This run uses the IHP SG13G2 PDK with a modified .lib file. The gates' delay, capacitance and power values were changed, so the results differ from those of the original IHP SG13G2. The other PDK files (.lef, .gds, wire RC) are unchanged.

[config.mk]
export PLATFORM = ihp-sg13g2
export DESIGN_NAME = mult4_seq_ctrl
export DESIGN_NICKNAME = d
export VERILOG_FILES = /design/src/rtl/mult4_seq_ctrl.sv
export SDC_FILE = /design/constraint.sdc
export NUM_CORES = 1
export LEC_CHECK = 0
export BUFFER_PORTS_ARGS = -buffer_cell sg13g2_buf_4
export CAP_MARGIN = 20
export CORE_UTILIZATION = 55
export DETAILED_ROUTE_END_ITERATION = 10
export GPL_ROUTABILITY_DRIVEN = 0
export HOLD_SLACK_MARGIN = 0.03
export LIB_FILES = /design/modified/sg13g2_stdcell_typ_1p20V_25C.lib
export PLACE_DENSITY = 0.8
export SETUP_SLACK_MARGIN = 0.2
export SKIP_LAST_GASP = 1
export SLEW_MARGIN = 20
export SYNTH_ARGS = -nofsm -noshare
export SYNTH_HDL_FRONTEND = slang
export SYNTH_SLANG_ARGS = --single-unit
[constraint.sdc]
create_clock -name clk -period 2.6 [get_ports clk]
set_input_delay 0.13 -clock clk [delete_from_list [all_inputs] [get_ports clk]]
set_output_delay 0.13 -clock clk [all_outputs]
set_load 0.005 [all_outputs]
[src/rtl/mult4_seq_ctrl.sv]
// Sequential 4x4 unsigned shift-and-add multiplier around one shared 4-bit ripple-carry adder.
// Optional build macro: MULT_ZERO_SKIP_EN (zero operand bypasses CALC and completes in one edge).
module mult4_seq_ctrl #(
  parameter bit DONE_HOLD = 1'b0
) (
  input  logic       clk,
  input  logic       rst_n,
  input  logic       start,
  input  logic [3:0] ma,
  input  logic [3:0] mb,
  output logic       busy,
  output logic       done,
  output logic [7:0] p
);

  typedef enum logic [1:0] {
    ST_IDLE = 2'd0,
    ST_CALC = 2'd1,
    ST_DONE = 2'd2
  } state_t;

  state_t     state_r;
  logic [3:0] m_r;
  logic [3:0] a_r;
  logic [3:0] q_r;
  logic [1:0] cnt_r;
  logic [3:0] yi_s;
  logic [4:0] sum_s;
  logic       accept_s;
  logic       zero_skip_s;

  // 4-bit ripple-carry adder, carry-in tied low; returns {co, zi}
  function automatic logic [4:0] rca4(input logic [3:0] xi, input logic [3:0] yi);
    logic       c;
    logic [3:0] zi;
    c  = 1'b0;
    zi = 4'h0;
    for (int i = 0; i < 4; i++) begin
      zi[i] = xi[i] ^ yi[i] ^ c;
      c     = (xi[i] & yi[i]) | (c & (xi[i] ^ yi[i]));
    end
    return {c, zi};
  endfunction

  // Shared adder: accumulator plus multiplicand gated by the current multiplier LSB
  always_comb begin
    yi_s  = 4'h0;
    sum_s = 5'h00;
    if (q_r[0]) begin
      yi_s = m_r;
    end else begin
      yi_s = 4'h0;
    end
    sum_s = rca4(a_r, yi_s);
  end

  assign accept_s = start && ((state_r == ST_IDLE) || (state_r == ST_DONE));

`ifdef MULT_ZERO_SKIP_EN
  assign zero_skip_s = (ma == 4'h0) || (mb == 4'h0);
`else
  assign zero_skip_s = 1'b0;
`endif

  // Control FSM, operand/accumulator registers and registered handshake outputs
  always_ff @(posedge clk or negedge rst_n) begin
    if (!rst_n) begin
      state_r <= ST_IDLE;
      m_r     <= 4'h0;
      a_r     <= 4'h0;
      q_r     <= 4'h0;
      cnt_r   <= 2'd0;
      p       <= 8'h00;
      busy    <= 1'b0;
      done    <= 1'b0;
    end else if (accept_s) begin
      if (zero_skip_s) begin
        state_r <= ST_DONE;
        p       <= 8'h00;
        busy    <= 1'b0;
        done    <= 1'b1;
      end else begin
        state_r <= ST_CALC;
        m_r     <= ma;
        q_r     <= mb;
        a_r     <= 4'h0;
        cnt_r   <= 2'd3;
        busy    <= 1'b1;
        done    <= 1'b0;
      end
    end else begin
      case (state_r)
        ST_IDLE: begin
          busy <= 1'b0;
          done <= 1'b0;
        end
        ST_CALC: begin
          // The carry-out lands in A's MSB, so the 9th shift bit is always zero
          a_r <= sum_s[4:1];
          q_r <= {sum_s[0], q_r[3:1]};
          if (cnt_r == 2'd0) begin
            p       <= {sum_s, q_r[3:1]};
            state_r <= ST_DONE;
            busy    <= 1'b0;
            done    <= 1'b1;
          end else begin
            cnt_r <= cnt_r - 2'd1;
          end
        end
        ST_DONE: begin
          if (DONE_HOLD) begin
            done <= 1'b1;
          end else begin
            state_r <= ST_IDLE;
            done    <= 1'b0;
          end
        end
        default: begin
          state_r <= ST_IDLE;
          busy    <= 1'b0;
          done    <= 1'b0;
        end
      endcase
    end
  end

endmodule

[ihp-sg13g2_excerpts/config.mk]
# Excerpt of ihp-sg13g2/config.mk
# A value set with ?= is a default, which the design's own settings replace.
export DONT_USE_CELLS += \
sg13g2_lgcp_1 \
sg13g2_sighold \
sg13g2_slgcp_1 \
sg13g2_dfrbp_2
export MIN_ROUTING_LAYER    ?= Metal2
export MAX_ROUTING_LAYER    ?= Metal5
[ihp-sg13g2_excerpts/tech.lef]
# Excerpt of ihp-sg13g2/lef/sg13g2_tech.lef
LAYER Metal1
  TYPE ROUTING ;
  DIRECTION HORIZONTAL ;
  PITCH 0.42 ;
  WIDTH 0.16 ;
END Metal1
LAYER Metal2
  TYPE ROUTING ;
  DIRECTION VERTICAL ;
  PITCH 0.48 ;
  WIDTH 0.20 ;
END Metal2
LAYER Metal3
  TYPE ROUTING ;
  DIRECTION HORIZONTAL ;
  PITCH 0.42 ;
  WIDTH 0.20 ;
END Metal3
LAYER Metal4
  TYPE ROUTING ;
  DIRECTION VERTICAL ;
  PITCH 0.48 ;
  WIDTH 0.20 ;
END Metal4
LAYER Metal5
  TYPE ROUTING ;
  DIRECTION HORIZONTAL ;
  PITCH 0.42 ;
  WIDTH 0.20 ;
END Metal5
# Excerpt of ihp-sg13g2/lef/sg13g2_stdcell.lef
SITE CoreSite
  CLASS CORE ;
  SIZE 0.48 BY 3.78 ;
END CoreSite
[ihp-sg13g2_excerpts/setRC.tcl]
# Excerpt of ihp-sg13g2/setRC.tcl
# Resistance in kohm and capacitance in pF, per um of wire. Final timing uses extracted values instead.
set_layer_rc -layer Metal2 -resistance 2.53519E-03 -capacitance 1.69121E-04
set_layer_rc -layer Metal3 -resistance 1.54329E-03 -capacitance 1.82832E-04
set_layer_rc -layer Metal4 -resistance 6.31424E-04 -capacitance 1.66454E-04
set_layer_rc -layer Metal5 -resistance 6.84051E-04 -capacitance 8.57431E-05
set_wire_rc -signal -resistance 2.07259E-03 -capacitance 1.73072E-04
set_wire_rc -clock -resistance 2.48603E-03 -capacitance 1.44812E-04
[ihp-sg13g2_excerpts/modified/cells.lib]
/* Modified .lib (not the original IHP SG13G2 values) */
/* An excerpt, not the whole library; the values are the modified ones that the flow read. Cells:
   for some kinds of gate, the type with the most total area after synthesis (run 1). It also covers
   part of the worst setup path after layout (run 1). Some of that path's arcs have their delay
   table, with only the index points near the path's slews and loads. Of an arc's conditions, only
   those that set its delay on the path are kept. The other tables are samples, cut to their first
   index points. Everything else is left out. */
/* /design/modified/sg13g2_stdcell_typ_1p20V_25C.lib (modified) */
library (sg13g2_stdcell_typ_1p20V_25C) {
  delay_model : table_lookup;
  capacitive_load_unit (1,pf);
  leakage_power_unit : "1pW";
  time_unit : "1ns";
  voltage_unit : "1V";
  nom_voltage : 1.2;
  power_lut_template (POWER_7x7ds1) {
    variable_1 : input_transition_time;
    variable_2 : total_output_net_capacitance;
  }
  lu_table_template (TIMING_DELAY_7x7ds1) {
    variable_1 : input_net_transition;
    variable_2 : total_output_net_capacitance;
  }
  power_lut_template (passive_POWER_7x1ds1) {
    variable_1 : input_transition_time;
  }
  cell (sg13g2_a22oi_1) {
    area : 10.8486;
    cell_leakage_power : 234.682;
    pin (Y) {
      direction : "output";
      function : "!((A1*A2)+(B1*B2))";
      timing () {
        related_pin : "A1";
        timing_sense : negative_unate;
        timing_type : combinational;
        when : "(A2 * B1)";
        cell_fall (TIMING_DELAY_7x7ds1) {
          index_1 ("0.0186, 0.0966, 0.174, 0.3294");
          index_2 ("0.001, 0.0234, 0.039");
          values ( \
            "0.0831941, 0.261183, 0.381201", \
            "0.142281, 0.339796, 0.460592", \
            "0.180393, 0.409753, 0.53663", \
            "0.234057, 0.521388, 0.668733" \
          );
        }
      }
    }
    pin (A1) {
      direction : "input";
      capacitance : 0.00294843;
      rise_capacitance : 0.00292654;
      fall_capacitance : 0.00297032;
    }
    pin (A2) {
      direction : "input";
      capacitance : 0.00294091;
      rise_capacitance : 0.00298971;
      fall_capacitance : 0.00289211;
    }
    pin (B1) {
      direction : "input";
      capacitance : 0.00288598;
      rise_capacitance : 0.0030163;
      fall_capacitance : 0.00275567;
    }
    pin (B2) {
      direction : "input";
      capacitance : 0.00286462;
      rise_capacitance : 0.00292485;
      fall_capacitance : 0.0028044;
    }
  }
  cell (sg13g2_and4_1) {
    area : 14.5152;
    cell_leakage_power : 337.238;
    pin (X) {
      direction : "output";
      function : "(A*B*C*D)";
      timing () {
        related_pin : "A";
        timing_sense : positive_unate;
        timing_type : combinational;
        cell_rise (TIMING_DELAY_7x7ds1) {
          index_1 ("0.0186, 0.0966");
          index_2 ("0.001, 0.0234");
          values ( \
            "0.155883, 0.26941", \
            "0.197088, 0.311556" \
          );
        }
      }
    }
    pin (A) {
      direction : "input";
      capacitance : 0.00232237;
      rise_capacitance : 0.00230927;
      fall_capacitance : 0.00233548;
    }
    pin (B) {
      direction : "input";
      capacitance : 0.00244587;
      rise_capacitance : 0.00247965;
      fall_capacitance : 0.00241208;
    }
    pin (C) {
      direction : "input";
      capacitance : 0.00244137;
      rise_capacitance : 0.00248427;
      fall_capacitance : 0.00239846;
    }
    pin (D) {
      direction : "input";
      capacitance : 0.00244917;
      rise_capacitance : 0.00250132;
      fall_capacitance : 0.002397;
    }
  }
  cell (sg13g2_buf_1) {
    area : 7.2576;
    cell_leakage_power : 228.356;
    pin (X) {
      direction : "output";
      function : "A";
    }
    pin (A) {
      direction : "input";
      capacitance : 0.00165227;
      rise_capacitance : 0.00167369;
      fall_capacitance : 0.00163086;
    }
  }
  cell (sg13g2_buf_2) {
    area : 9.072;
    pin (X) {
      direction : "output";
      function : "A";
      timing () {
        related_pin : "A";
        timing_sense : positive_unate;
        timing_type : combinational;
        cell_rise (TIMING_DELAY_7x7ds1) {
          index_1 ("0.174, 0.3294");
          index_2 ("0.001, 0.0468");
          values ( \
            "0.157762, 0.255175", \
            "0.204741, 0.307821" \
          );
        }
      }
    }
    pin (A) {
      direction : "input";
      capacitance : 0.00191206;
      rise_capacitance : 0.00194399;
      fall_capacitance : 0.00188013;
    }
  }
  cell (sg13g2_dfrbpq_1) {
    area : 48.9888;
    cell_leakage_power : 821.931;
    pin (Q) {
      direction : "output";
      function : "IQ";
      timing () {
        related_pin : "CLK";
        timing_sense : non_unate;
        timing_type : rising_edge;
        cell_rise (TIMING_DELAY_7x7ds1) {
          index_1 ("0.0186, 0.0966");
          index_2 ("0.001, 0.0234");
          values ( \
            "0.301682, 0.427603", \
            "0.374194, 0.501225" \
          );
        }
      }
    }
    pin (CLK) {
      direction : "input";
      capacitance : 0.00235423;
      rise_capacitance : 0.00252395;
      fall_capacitance : 0.00215622;
      internal_power () {
        rise_power (passive_POWER_7x1ds1) {
          index_1 ("0.0186, 0.0966, 0.174");
          values ( \
            "0.00927931, 0.00895482, 0.008977" \
          );
        }
      }
    }
    pin (D) {
      direction : "input";
      capacitance : 0.00120668;
      rise_capacitance : 0.0011981;
      fall_capacitance : 0.00121526;
    }
    pin (RESET_B) {
      direction : "input";
      capacitance : 0.00432366;
      rise_capacitance : 0.0043321;
      fall_capacitance : 0.00431662;
    }
    ff (IQ,IQN) {
      clear : "RESET_B'";
      clocked_on : "CLK";
      next_state : "D";
    }
  }
  cell (sg13g2_inv_1) {
    area : 5.4432;
    cell_leakage_power : 69.3035;
    pin (Y) {
      direction : "output";
      function : "!(A)";
      timing () {
        related_pin : "A";
        timing_sense : negative_unate;
        timing_type : combinational;
        cell_rise (TIMING_DELAY_7x7ds1) {
          index_1 ("0.0186, 0.0966, 0.174");
          index_2 ("0.001, 0.0234, 0.039");
          values ( \
            "0.0376334, 0.155361, 0.234491", \
            "0.0728951, 0.233104, 0.315386", \
            "0.0905105, 0.294685, 0.386564" \
          );
        }
      }
    }
    pin (A) {
      direction : "input";
      capacitance : 0.00272408;
      rise_capacitance : 0.00277324;
      fall_capacitance : 0.00267492;
    }
  }
  cell (sg13g2_mux2_1) {
    area : 18.144;
    cell_leakage_power : 315.314;
    pin (X) {
      direction : "output";
      function : "(!S*A0)+(S*A1)";
      timing () {
        related_pin : "A0";
        timing_sense : positive_unate;
        timing_type : combinational;
        cell_rise (TIMING_DELAY_7x7ds1) {
          index_1 ("0.0186, 0.0966, 0.174");
          index_2 ("0.001, 0.0234, 0.039");
          values ( \
            "0.087094, 0.164946, 0.213881", \
            "0.126244, 0.204463, 0.253504", \
            "0.152886, 0.232089, 0.281288" \
          );
        }
      }
    }
    pin (A0) {
      direction : "input";
      capacitance : 0.00228005;
      rise_capacitance : 0.00231487;
      fall_capacitance : 0.00224523;
    }
    pin (A1) {
      direction : "input";
      capacitance : 0.00236538;
      rise_capacitance : 0.00240006;
      fall_capacitance : 0.0023307;
    }
    pin (S) {
      direction : "input";
      capacitance : 0.00414125;
      rise_capacitance : 0.0041792;
      fall_capacitance : 0.0041033;
    }
  }
  cell (sg13g2_nand2_1) {
    area : 7.2576;
    cell_leakage_power : 163.304;
    pin (Y) {
      direction : "output";
      function : "!(A*B)";
      internal_power () {
        related_pin : "B";
        rise_power (POWER_7x7ds1) {
          index_1 ("0.0186, 0.0966");
          index_2 ("0.001, 0.0234");
          values ( \
            "0.00115089, 0.00123794", \
            "0.00106088, 0.00115762" \
          );
        }
      }
    }
    pin (A) {
      direction : "input";
      capacitance : 0.00259734;
      rise_capacitance : 0.00263488;
      fall_capacitance : 0.0025598;
    }
    pin (B) {
      direction : "input";
      capacitance : 0.00268031;
      rise_capacitance : 0.00278643;
      fall_capacitance : 0.00257418;
    }
  }
  cell (sg13g2_nand3_1) {
    area : 9.072;
    pin (Y) {
      direction : "output";
      function : "!(A*B*C)";
      timing () {
        related_pin : "B";
        timing_sense : negative_unate;
        timing_type : combinational;
        cell_fall (TIMING_DELAY_7x7ds1) {
          index_1 ("0.174, 0.3294");
          index_2 ("0.001, 0.0234, 0.039");
          values ( \
            "0.146584, 0.387009, 0.531564", \
            "0.181704, 0.468961, 0.62474" \
          );
        }
      }
    }
    pin (A) {
      direction : "input";
      capacitance : 0.00259179;
      rise_capacitance : 0.00262417;
      fall_capacitance : 0.00255942;
    }
    pin (B) {
      direction : "input";
      capacitance : 0.00270854;
      rise_capacitance : 0.00280342;
      fall_capacitance : 0.00261366;
    }
    pin (C) {
      direction : "input";
      capacitance : 0.00268125;
      rise_capacitance : 0.00279023;
      fall_capacitance : 0.00257228;
    }
  }
  cell (sg13g2_nor2_1) {
    area : 7.2576;
    cell_leakage_power : 149.262;
    pin (Y) {
      direction : "output";
      function : "!(A+B)";
      timing () {
        related_pin : "A";
        timing_sense : negative_unate;
        timing_type : combinational;
        cell_rise (TIMING_DELAY_7x7ds1) {
          index_1 ("0.0186, 0.0966, 0.174");
          index_2 ("0.001, 0.0234");
          values ( \
            "0.0838958, 0.345834", \
            "0.131221, 0.40808", \
            "0.156936, 0.462392" \
          );
        }
      }
    }
    pin (A) {
      direction : "input";
      capacitance : 0.00279743;
      rise_capacitance : 0.00277121;
      fall_capacitance : 0.00282365;
    }
    pin (B) {
      direction : "input";
      capacitance : 0.00268554;
      rise_capacitance : 0.00275335;
      fall_capacitance : 0.00261771;
    }
  }
  cell (sg13g2_o21ai_1) {
    area : 9.072;
    cell_leakage_power : 236.817;
    pin (Y) {
      direction : "output";
      function : "!((A1+A2)*B1)";
      timing () {
        related_pin : "A2";
        timing_sense : negative_unate;
        timing_type : combinational;
        cell_rise (TIMING_DELAY_7x7ds1) {
          index_1 ("0.174, 0.3294, 0.6408");
          index_2 ("0.001, 0.0234");
          values ( \
            "0.20623, 0.54491", \
            "0.262819, 0.667835", \
            "0.34634, 0.864095" \
          );
        }
      }
      internal_power () {
        related_pin : "B1";
        rise_power (POWER_7x7ds1) {
          index_1 ("0.0186, 0.0966, 0.174");
          index_2 ("0.001, 0.0234, 0.039");
          values ( \
            "0.000914854, 0.00119228, 0.00118816", \
            "0.000832005, 0.00106478, 0.00108583", \
            "0.000912103, 0.000986637, 0.0010603" \
          );
        }
      }
    }
    pin (A1) {
      direction : "input";
      capacitance : 0.00246123;
      rise_capacitance : 0.00252885;
      fall_capacitance : 0.00239361;
    }
    pin (A2) {
      direction : "input";
      capacitance : 0.00243864;
      rise_capacitance : 0.0025751;
      fall_capacitance : 0.00230217;
    }
    pin (B1) {
      direction : "input";
      capacitance : 0.00234303;
      rise_capacitance : 0.00240872;
      fall_capacitance : 0.00227734;
    }
  }
  cell (sg13g2_or2_1) {
    area : 9.072;
    cell_leakage_power : 120.64;
    pin (X) {
      direction : "output";
      function : "(A+B)";
      timing () {
        related_pin : "A";
        timing_sense : positive_unate;
        timing_type : combinational;
        cell_rise (TIMING_DELAY_7x7ds1) {
          index_1 ("0.0186, 0.0966, 0.174");
          index_2 ("0.001, 0.0234");
          values ( \
            "0.10146, 0.220214", \
            "0.168355, 0.28805", \
            "0.211495, 0.332755" \
          );
        }
      }
    }
    pin (A) {
      direction : "input";
      capacitance : 0.00212313;
      rise_capacitance : 0.002115;
      fall_capacitance : 0.00213124;
    }
    pin (B) {
      direction : "input";
      capacitance : 0.00197552;
      rise_capacitance : 0.00202011;
      fall_capacitance : 0.00193093;
    }
  }
  cell (sg13g2_xor2_1) {
    area : 14.5152;
    cell_leakage_power : 216.236;
    pin (X) {
      direction : "output";
      function : "(A^B)";
      timing () {
        related_pin : "A";
        timing_sense : non_unate;
        timing_type : combinational;
        cell_rise (TIMING_DELAY_7x7ds1) {
          index_1 ("0.0186, 0.0966");
          index_2 ("0.001, 0.0234, 0.039");
          values ( \
            "0.0616625, 0.2002, 0.295085", \
            "0.0917066, 0.234955, 0.330148" \
          );
        }
      }
    }
    pin (A) {
      direction : "input";
      capacitance : 0.00482603;
      rise_capacitance : 0.00488347;
      fall_capacitance : 0.00476858;
    }
    pin (B) {
      direction : "input";
      capacitance : 0.00431391;
      rise_capacitance : 0.00438209;
      fall_capacitance : 0.00424574;
    }
  }
}
(results with the modified .lib)
The excerpt's cells in the synthesized netlist (run 1)

Instances and area:

| cell type                     | count | total area (sq um) |
|---|---|---|
| dfrbpq_1                      | 26    | 1273.7 |
| nand2_1                       | 26    | 188.7 |
| o21ai_1                       | 18    | 163.3 |
| mux2_1                        | 5     | 90.7 |
| nor2_1                        | 8     | 58.1 |
| xor2_1                        | 3     | 43.5 |
| a22oi_1                       | 4     | 43.4 |
| buf_1                         | 4     | 29.0 |
| inv_1                         | 5     | 27.2 |
| or2_1                         | 3     | 27.2 |
| nand3_1                       | 2     | 18.1 |
| and4_1                        | 1     | 14.5 |
| types not in the excerpt (10) | 18    | 188.7 |
| total                         | 123   | 2166.2 |

Cell delays on the worst setup path of the routed design (run 1)

Extracted parasitics: loads include the wires, and delays are computed at the effective capacitance, not at the whole load.

Kind: register to register
Launch clock arrival: 0.2739 ns

Arc by arc:

| cell type | timing arc | edges        | wire delay to the input (ns) | input transition (ns) | load capacitance (pF) | cell delay (ns) |
|---|---|---|---|---|---|---|
| dfrbpq_1  | CLK to Q   | rise to rise | 0.0000                       | 0.0871                | 0.0182                | 0.4628 |
| a22oi_1   | A1 to Y    | rise to fall | 0.0002                       | 0.1577                | 0.0124                | 0.2851 |
| o21ai_1   | A1 to Y    | fall to rise | 0.0001                       | 0.2112                | 0.0065                | 0.3097 |
| buf_2     | A to X     | rise to rise | 0.0001                       | 0.2167                | 0.0243                | 0.2207 |
| a21oi_1   | A2 to Y    | rise to fall | 0.0005                       | 0.0863                | 0.0097                | 0.2026 |
| o21ai_1   | A2 to Y    | fall to rise | 0.0001                       | 0.1751                | 0.0036                | 0.2452 |
| nand3_1   | B to Y     | rise to fall | 0.0000                       | 0.1818                | 0.0018                | 0.1575 |

Arrival time: 2.1586 ns
Required time: 2.6321 ns
Slack: 0.4736 ns

(results with the modified .lib)
==> results of run 1 <==
[synth_stat cells (all sizes together)]
master | instances | area share, %
a21oi | 3 | 1.3
nand3 | 2 | 0.84
nand3b | 1 | 0.59
a22oi | 4 | 2.0
o21ai | 18 | 7.5
and4 | 1 | 0.67
and3 | 1 | 0.59
buf | 4 | 1.3
nand4 | 3 | 1.5
nor3 | 1 | 0.42
a21o | 1 | 0.59
inv | 5 | 1.3
mux2 | 5 | 4.2
nor2 | 8 | 2.7
xor2 | 3 | 2.0
dfrbpq | 26 | 59
nor2b | 3 | 1.4
or2 | 3 | 1.3
nand2b | 4 | 1.7
nand2 | 26 | 8.7
xnor2 | 1 | 0.67
[metrics by stage]
stage,cell area [sq um],util (%),setup slack (ps),hold WS [ps]
after floorplan,2166,-,735.0,310.1
after global placement,2493,66.06,604.8,406.2
after global routing,2558,67.79,321.1,46.51
after detailed placement,2493,66.06,387.0,399.3
final,2558,67.79,473.6,74.06
after CTS,2549,67.55,354.1,58.97
[where the power goes]
group / internal (mW) / switching (mW)
logic: 0.136 / 0.210
clock network: 0.0258 / 0.0730
registers: 0.652 / 0.0724
[logic make-up after synthesis]
group	Yosys count	synth area share [%]
mux	5	4.188
compound gates	26	11.38
xor+xnor	4	2.680
flops	26	58.80
buf+inv	9	2.596
simple gates	53	20.35
[what timing repair did]
action / CTS / global route
setup buffers: 0 / 1
setup endpoints to repair: 0 / 2
hold buffers: 0 / 0
hold endpoints to repair: 0 / 0
[flip-flops by register name, summed over array words and instances (netlist names)]
name     cells
done         1
busy         1
m_r          4
state_r      2
p            8
a_r          4
cnt_r        2
q_r          4
[path summary, 6_finish.rpt]
kind,startpoint,cells past startpoint,slack (ps),end
min in group asynchronous,rst_n,1,140,m_r[1]$_DFFE_PN0P_
max,m_r[0]$_DFFE_PN0P_,6,470,a_r[2]$_DFFE_PN0P_
min reg2reg,p[2]$_DFFE_PN0P_,1,560,p[2]$_DFFE_PN0P_
max reg2reg,m_r[0]$_DFFE_PN0P_,6,470,a_r[2]$_DFFE_PN0P_
min,ma[1],2,70,m_r[1]$_DFFE_PN0P_
max in group asynchronous,rst_n,3,1690,p[1]$_DFFE_PN0P_
[area by class of cell]
| cell class | instances | share of cell area [%] |
|---|---|---|
| Clock buffer | 5 | 1.773 |
| Clock inverter | 2 | 0.4255 |
| Inverter | 5 | 1.064 |
| Multi-Input combinational cell | 88 | 32.70 |
| Sequential cell | 26 | 49.79 |
| Timing Repair Buffer | 30 | 14.26 |
[worst max-delay path, delay by kind of cell (launching register included)]
kind                   cells  cell delay, ps
AOI/OAI and AO/OA          4            1050
buffers and inverters      1             220
DFF                        1             460
and+or+nand+nor            1             160
[layer usage]
layer   vias up  share of wire [%]
Metal1      501                  -
Metal2      424                 54
Metal3       28                 43
Metal4        0                3.0
Metal5        -                  0
==> flow_summary.yaml, run 1 <==
outcome:
  status: "complete, no violations"
timing:
  drv_fanout: 0
  hold_violations: 0
  period_needed_ps: 2126
  finalSetupTns_ps: 0
  setup_viol: 0
  grt_setup_unrepaired: "no"
  post-route-period-util_pct: 81.79
  max_freq_mhz: 470.3
  drv_slew: 0
  relSlewSlack_pct: 75.51
  tightestPinTransition_ps: 614.1
  clock_skew_ps: 15.62
placed_design:
  dp_cells: 148
  post-dp-hpwl_mm: 2.689
  port_buffers: 20
floorplan:
  initial_utilization_pct: 57.40
  die_h_um: 97.76
  coreArea_sq_um: 3774
  die_w_um: 97.76
  std_cell_rows: 16
  io_pins: 21
  die_area_sq_um: 9557
  nWellTaps: 0
route:
  wl_mm: 3.503
  wl_metal3_mm: 1.511
  dr_wl_metal4_um: 105
  drt_iter0_drc: 54
  drc_errors: 0
  viasPerCell: 6.109
  vias: 953
  drtPass1Iterations: 4
  wire_per_inst_um: 22.46
  ant_nets: 0
  wl_metal2_mm: 1.885
clocking:
  cts-buffers-inserted: 5
  cts-htree-levels: 2
  clockBufferDepth: 2
  clk_latency_ps: 290
  post_cts_resized: 0
  cts_root_buffer: "buf_2"
  cts_tree: "done"
  clock-sinks: 26
  clk_pin_slew_ps: 100
setup_path:
  path_cells: "a22oi_1, o21ai_1, buf_2, a21oi_1, o21ai_1, nand3_1"
  crit_type: "reg2reg"
  crit_path_start_kind: "flip-flop"
  slowest_stage: "dfrbpq_1"
  cp.required_ps: 2630
  max_stage_delay_ps: 460
  cp-end-kind: "flip-flop"
  critical_path_peak_fanout: 5
  cpMostUsedCell: "o21ai_1"
  worstPathArrival_ps: 2160
pwr:
  total_power_mw: 1.169
  power_density_nw_per_um2: 457.0
  p_leak_nw: 128.1
  peakVddDrop_uv: 6207
layout:
  seq_area_sq_um: 1274
  final_nets: 167
  final_cell_mix: "nand2_1, dfrbpq_1, buf_4"
  final_cells: 156
  drive_gt1_share_pct: 17.31
  fillerInstances: 181
  multi_input_area_sq_um: 836.4
  area_growth_pct: 18.09
  antenna_cells: 0
global_route:
  grtUsageTotal_pct: 5.786
  grt_pass1_wl_mm: 5.796
  grt_overflow: 0
  grt_antenna_before_repair: 0
  metal3_usage_pct: 8.667
  grt_use_metal2_pct: 15.35
  busiest_layer: "Metal2"
  use_metal4_pct: 0
  grt_max_degree: 9
  grt_pass1_vias: 942
logic_synthesis:
  synthCells: 123
  synth_nets: 134
  yosysSeqAreaShare_pct: 58.80
  ys_warn_count: 1
  synth_cell_types: 22
  syn_area_sq_um: 2166
  synth_seq_cells: 26
  postSynthAreaPerCell_sq_um: 17.61
flow_run:
  maxCapViolCount: 0
hold_path:
  min_path_type: "in2reg"
Power figures use the tool's default switching activity.
==> run 2, diff against run 1 <==
ABC_AREA = 1   (was default)
CORE_UTILIZATION = 49   (was 55)
PLACE_DENSITY = 0.76   (was 0.8)
clock period = 1.86 ns   (was 2.6 ns; I/O delays follow)
(results with the modified .lib)
==> run 2 against run 1 <==
Synthesized area decreased by 1.4%. Register-to-register slack lost 430 ps. Largest power group unchanged. Sequential cell count is the same. Power is 60% higher. Worst hold slack lost 14 ps. Highest routed layer is now Metal5.
==> flow_summary.yaml, run 2 <==
clocking:
  clk_pin_slew_ps: 100
  cts-buffers-inserted: 5
  clk_latency_ps: 280
  clock-sinks: 26
  cts-htree-levels: 2
  clockBufferDepth: 2
  cts_tree: "done"
  cts_root_buffer: "buf_2"
layout:
  area_growth_pct: 38.49
  final_common_cell: "buf_1"
  final_nets: 197
  antenna_cells: 0
  drive_gt1_share_pct: 37.43
  top_register: "p"
  final_cells: 187
  final_util_pct: 70.50
  largest_reg_flops: 8
  final_cell_mix: "buf_1, dfrbpq_1, buf_4"
setup_path:
  cp-end-kind: "flip-flop"
  r2r_setup_slack_ps: 40
  critical_path_peak_fanout: 3
  crit_type: "reg2reg"
  worstPathArrival_ps: 1870
  rr_startpoint: "state_r[0]$_DFFE_PN0P_"
  crit_path_start_kind: "flip-flop"
  reg2reg_depth: 8
  cp.required_ps: 1910
  worstReg2RegEnd: "q_r[0]$_DFFE_PN0P_"
route:
  viasPerCell: 5.476
  wl_mm: 4.375
  drt_iter0_drc: 54
  drtPass1Iterations: 4
  drc_errors: 0
  ant_nets: 0
  dr_wl_metal4_um: 176
  wire_per_inst_um: 23.40
  wl_metal3_mm: 1.679
  vias: 1024
  wl_metal2_mm: 2.495
  highest_layer: "Metal5"
outcome:
  status: "complete, no violations"
hold_path:
  whs_path_depth: 2
  min-delay-start: "ma[0]"
  min_to: "m_r[0]$_DFFE_PN0P_"
  min_path_type: "in2reg"
flow_run:
  maxCapViolCount: 0
pwr:
  p_sw_uw: 595.9
  swShare_pct: 31.90
  seq_power_share_pct: 54.3
  power_density_nw_per_um2: 631.7
  p_comb_share_pct: 37.7
  peakVddDrop_uv: 4054
  p_leak_nw: 145.7
  internal_power_mw: 1.272
  p_clk_share_pct: 8.1
global_route:
  grt_pass1_wl_mm: 6.566
  grtUsageTotal_pct: 6.028
  grt_antenna_before_repair: 0
  grt_max_degree: 9
  grt_overflow: 0
  grt_pass1_vias: 1022
logic_synthesis:
  yosys-top-cells-count: "nand2_1, dfrbpq_1, inv_1"
  synth.most_common_cell: "nand2_1"
  postSynthAreaPerCell_sq_um: 17.95
  syn_area_sq_um: 2136
  synth_largest_area_cell: "dfrbpq_1"
  synth_ff_type: "dfrbpq_1"
  ys_warn_count: 1
  synthTopCellsByArea: "dfrbpq_1, nand2_1, mux2_1"
  yosysTopAreaCellShare_pct: 59.64
  synth_cell_types: 18
  synth_nets: 130
  synth_seq_cells: 26
  synthCells: 119
  yosysSeqAreaShare_pct: 59.64
timing:
  hold_violations: 0
  grt_setup_unrepaired: "yes"
  finalSetupTns_ps: 0
  max_freq_mhz: 549.3
  tightestPinTransition_ps: 251.9
  setup_viol: 0
  drv_slew: 0
  clock_skew_ps: 10.68
  relSlewSlack_pct: 89.95
  post-route-period-util_pct: 97.88
  period_needed_ps: 1821
  drv_fanout: 0
floorplan:
  io_pins: 21
  die_w_um: 101.0
  die_area_sq_um: 10200
  die_h_um: 101.0
  std_cell_rows: 17
  coreArea_sq_um: 4195
  initial_utilization_pct: 50.91
  nWellTaps: 0
placed_design:
  post-dp-hpwl_mm: 2.754
  dp_cells: 148
  port_buffers: 20
==> run 2: what timing repair did <==
item / 4_1_cts / 5_1_grt
endpoints found under the setup margin: 15 / 22
setup buffers: 15 / 13
resized for setup: 21 / 18
hold endpoints to repair: 1 / 2
pin swaps: 3 / 5
hold buffers: 1 / 2
gates cloned: 0 / 0
==> run 2: kinds of logic after synthesis <==
group / Yosys count / synth area share (%)
mux: 8 / 6.797
xor+xnor: 7 / 4.758
simple gates: 43 / 15.63
buf+inv: 19 / 5.862
compound gates: 16 / 7.305
flops: 26 / 59.64
==> run 2: routing by layer <==
metal   track usage [%]  vias up
Metal1                -      534
Metal3            7.916       39
Metal2            17.39      449
Metal4           0.1890        2
Metal5                0        -
==> run 2: power groups by stage <==
stage / combinational (mW) / sequential (mW) / clock (mW)
after CTS: 0.593 / 1.01 / 0.154
after global routing: 0.794 / 1.03 / 0.172
after global placement: 0.488 / 1.01 / 0
after detailed placement: 0.500 / 1.02 / 0
final: 0.703 / 1.01 / 0.151
after floorplan: 0.312 / 0.996 / 0
==> run 2: metrics by stage <==
stage	instance area, sq um	hold slack (ps)	worst slack, ps	total power, mW
finish	2957	60.16	39.50	1.868
floorplan	2141	273.1	59.63	1.307
global placement	2498	357.3	157.7	1.500
detailed placement	2498	363.0	73.47	1.519
global route	2957	37.89	-103.6	1.997
CTS	2762	35.44	142.7	1.757
==> run 2: worst max-delay path, stage by stage, from the launching register on <==
cell and delay (ps):
dfrbpq_2 450, inv_4 70, nor2_2 190, inv_4 110
buf_1 130, buf_2 120, buf_1 90, o21ai_1 190
a21o_1 220
==> run 2: cell type report <==
class,instances,area [sq um]
Sequential cell,26,1285
Inverter,17,112.5
Clock buffer,6,52.62
Clock inverter,2,10.89
Multi-Input combinational cell,74,812.9
Fill cell,193,1237
Timing Repair Buffer,62,684.0
==> run 2: how the worst max path moves through the flow <==
stage | start | end | depth (start not counted)
floorplan | state_r[0]$_DFFE_PN0P_ | p[0]$_DFFE_PN0P_ | 8
global placement | q_r[0]$_DFFE_PN0P_ | p[7]$_DFFE_PN0P_ | 10
CTS | state_r[0]$_DFFE_PN0P_ | p[2]$_DFFE_PN0P_ | 8
detailed placement | a_r[0]$_DFFE_PN0P_ | p[7]$_DFFE_PN0P_ | 9
global route | state_r[0]$_DFFE_PN0P_ | p[2]$_DFFE_PN0P_ | 8
finish | state_r[0]$_DFFE_PN0P_ | q_r[0]$_DFFE_PN0P_ | 8
==> run 3, diff against run 2 <==
BUFFER_PORTS_ARGS = -buffer_cell sg13g2_buf_2   (was -buffer_cell sg13g2_buf_4)
CORE_UTILIZATION = 48   (was 49)
PLACE_DENSITY = 0.74   (was 0.76)
(results with the modified .lib)
==> run 3 against run 2 <==
Sequential power hardly changed. Core utilization fell by 3.9 points. Die area rose by 1.4%. Largest cell class unchanged. Power decreased by 4.2%. Combinational power decreased by 8.4%.
==> flow_summary.yaml, run 3 (synthesized netlist as in run 2, its figures left out) <==
route:
  dr_wl_metal4_um: 73
  viasPerCell: 5.342
  drtPass1Iterations: 4
  wl_mm: 3.875
  drc_errors: 0
  wl_metal2_mm: 2.162
  vias: 983
  ant_nets: 0
  wire_per_inst_um: 21.06
  wl_metal3_mm: 1.639
  drt_iter0_drc: 51
clocking:
  clock-sinks: 26
  clk_pin_slew_ps: 90
  cts-htree-levels: 2
  cts_tree: "done"
  cts_root_buffer: "buf_2"
  cts-buffers-inserted: 5
  clockBufferDepth: 2
  clk_latency_ps: 270
placed_design:
  post-dp-hpwl_mm: 2.525
  port_buffers: 20
  placed_area_sq_um: 2380
global_route:
  grt_pass1_wl_mm: 5.839
  grt_max_degree: 9
  grt_overflow: 0
  grt_pass1_vias: 1008
  grt_antenna_before_repair: 0
  grtUsageTotal_pct: 5.199
timing:
  drv_slew: 0
  max_freq_mhz: 544.1
  setup_viol: 0
  post-route-period-util_pct: 98.81
  tightestPinTransition_ps: 281.9
  grt_setup_unrepaired: "yes"
  hold_violations: 0
  clock_skew_ps: 8.243
  period_needed_ps: 1838
  relSlewSlack_pct: 88.76
  drv_fanout: 0
floorplan:
  initial_utilization_pct: 50.17
  die_area_sq_um: 10340
  die_h_um: 101.7
  nWellTaps: 0
  die_w_um: 101.7
  std_cell_rows: 17
  coreArea_sq_um: 4257
  io_pins: 21
layout:
  drive_gt1_share_pct: 35.87
  top_register: "p"
  multi_input_area_sq_um: 811.0
  antenna_cells: 0
  fillerInstances: 202
  seq_area_sq_um: 1281
  area_growth_pct: 32.71
  largest_reg_flops: 8
  final_cell_mix: "buf_2, buf_1, dfrbpq_1"
  final_nets: 194
  final_common_cell: "buf_2"
  post-route-cell-area_sq_um: 2834
hold_path:
  min_path_type: "in2reg"
pwr:
  p_leak_nw: 154.0
  seq_power_share_pct: 56.1
  p_comb_share_pct: 36.0
  internal_power_mw: 1.237
  peakVddDrop_uv: 2983
  power_density_nw_per_um2: 631.5
  p_clk_share_pct: 7.9
  total_power_mw: 1.790
  swShare_pct: 30.90
  p_sw_uw: 553.0
setup_path:
  critical_path_peak_fanout: 4
  crit_type: "reg2reg"
  crit_path_start_kind: "flip-flop"
  cp-end-kind: "flip-flop"
  cp.required_ps: 1920
  worstPathArrival_ps: 1900
flow_run:
  maxCapViolCount: 0
outcome:
  status: "complete, no violations"
run 3: metrics by stage:
stage	setup slack [ps]	util, %	hold WS, ps	setup TNS [ps]	std cells
4_1_cts	127.6	60.23	46.37	0	167
5_1_grt	-97.07	66.58	89.38	-519.8	184
3_3_place_gp	116.2	55.93	358.6	0	147
2_1_floorplan	59.63	-	273.1	0	119
6_report	22.12	66.58	131.3	0	184
3_5_place_dp	106.3	55.93	360.3	0	147
run 3: worst max-delay path, cell delays in order, from the launching register on:
cell      delay (ps)
dfrbpq_2         430
inv_4             70
nor2_2           220
inv_4            110
nor2_2           160
nor2_2           200
buf_1            160
buf_8            120
mux2_1           150
run 3: area by class of cell:
cell class / count / share of cell area [%]
Multi-Input combinational cell: 74 / 28.62
Inverter: 17 / 4.033
Sequential cell: 26 / 45.20
Clock buffer: 6 / 1.857
Timing Repair Buffer: 59 / 19.91
Clock inverter: 2 / 0.3841
run 3: final timing paths:
path	cells after the start	slack [ps]	end	from
setup / recovery	8	20	p[5]$_DFFE_PN0P_	state_r[0]$_DFFE_PN0P_
hold / removal	3	130	q_r[1]$_DFFE_PN0P_	mb[1]
setup reg to reg	8	20	p[5]$_DFFE_PN0P_	state_r[0]$_DFFE_PN0P_
hold reg to reg	1	560	p[3]$_DFFE_PN0P_	p[3]$_DFFE_PN0P_
max in group asynchronous	3	1030	m_r[0]$_DFFE_PN0P_	rst_n
min in group asynchronous	1	170	cnt_r[1]$_DFFE_PN0P_	rst_n
run 3: what timing repair did:
action,CTS,global route
hold buffers,0,4
setup endpoints to repair,14,17
setup buffers,12,13
pin swaps,3,5
resized for setup,12,24
endpoints found under the hold margin,0,4
run 3: power by group through the flow:
stage          Sequential [mW]  Combinational, mW  Clock (mW)
2_1_floorplan            0.996              0.312           0
3_3_place_gp              1.01              0.456           0
3_5_place_dp              1.02              0.466           0
4_1_cts                   1.00              0.523       0.147
5_1_grt                   1.02              0.735       0.167
6_report                  1.00              0.644       0.141
run 3: layer usage:
layer   vias up  track usage, %  share of wire, %
Metal5        -               0                 0
Metal4        0               0               1.9
Metal3       19           7.880                42
Metal2      437           13.72                56
Metal1      527               -                 -
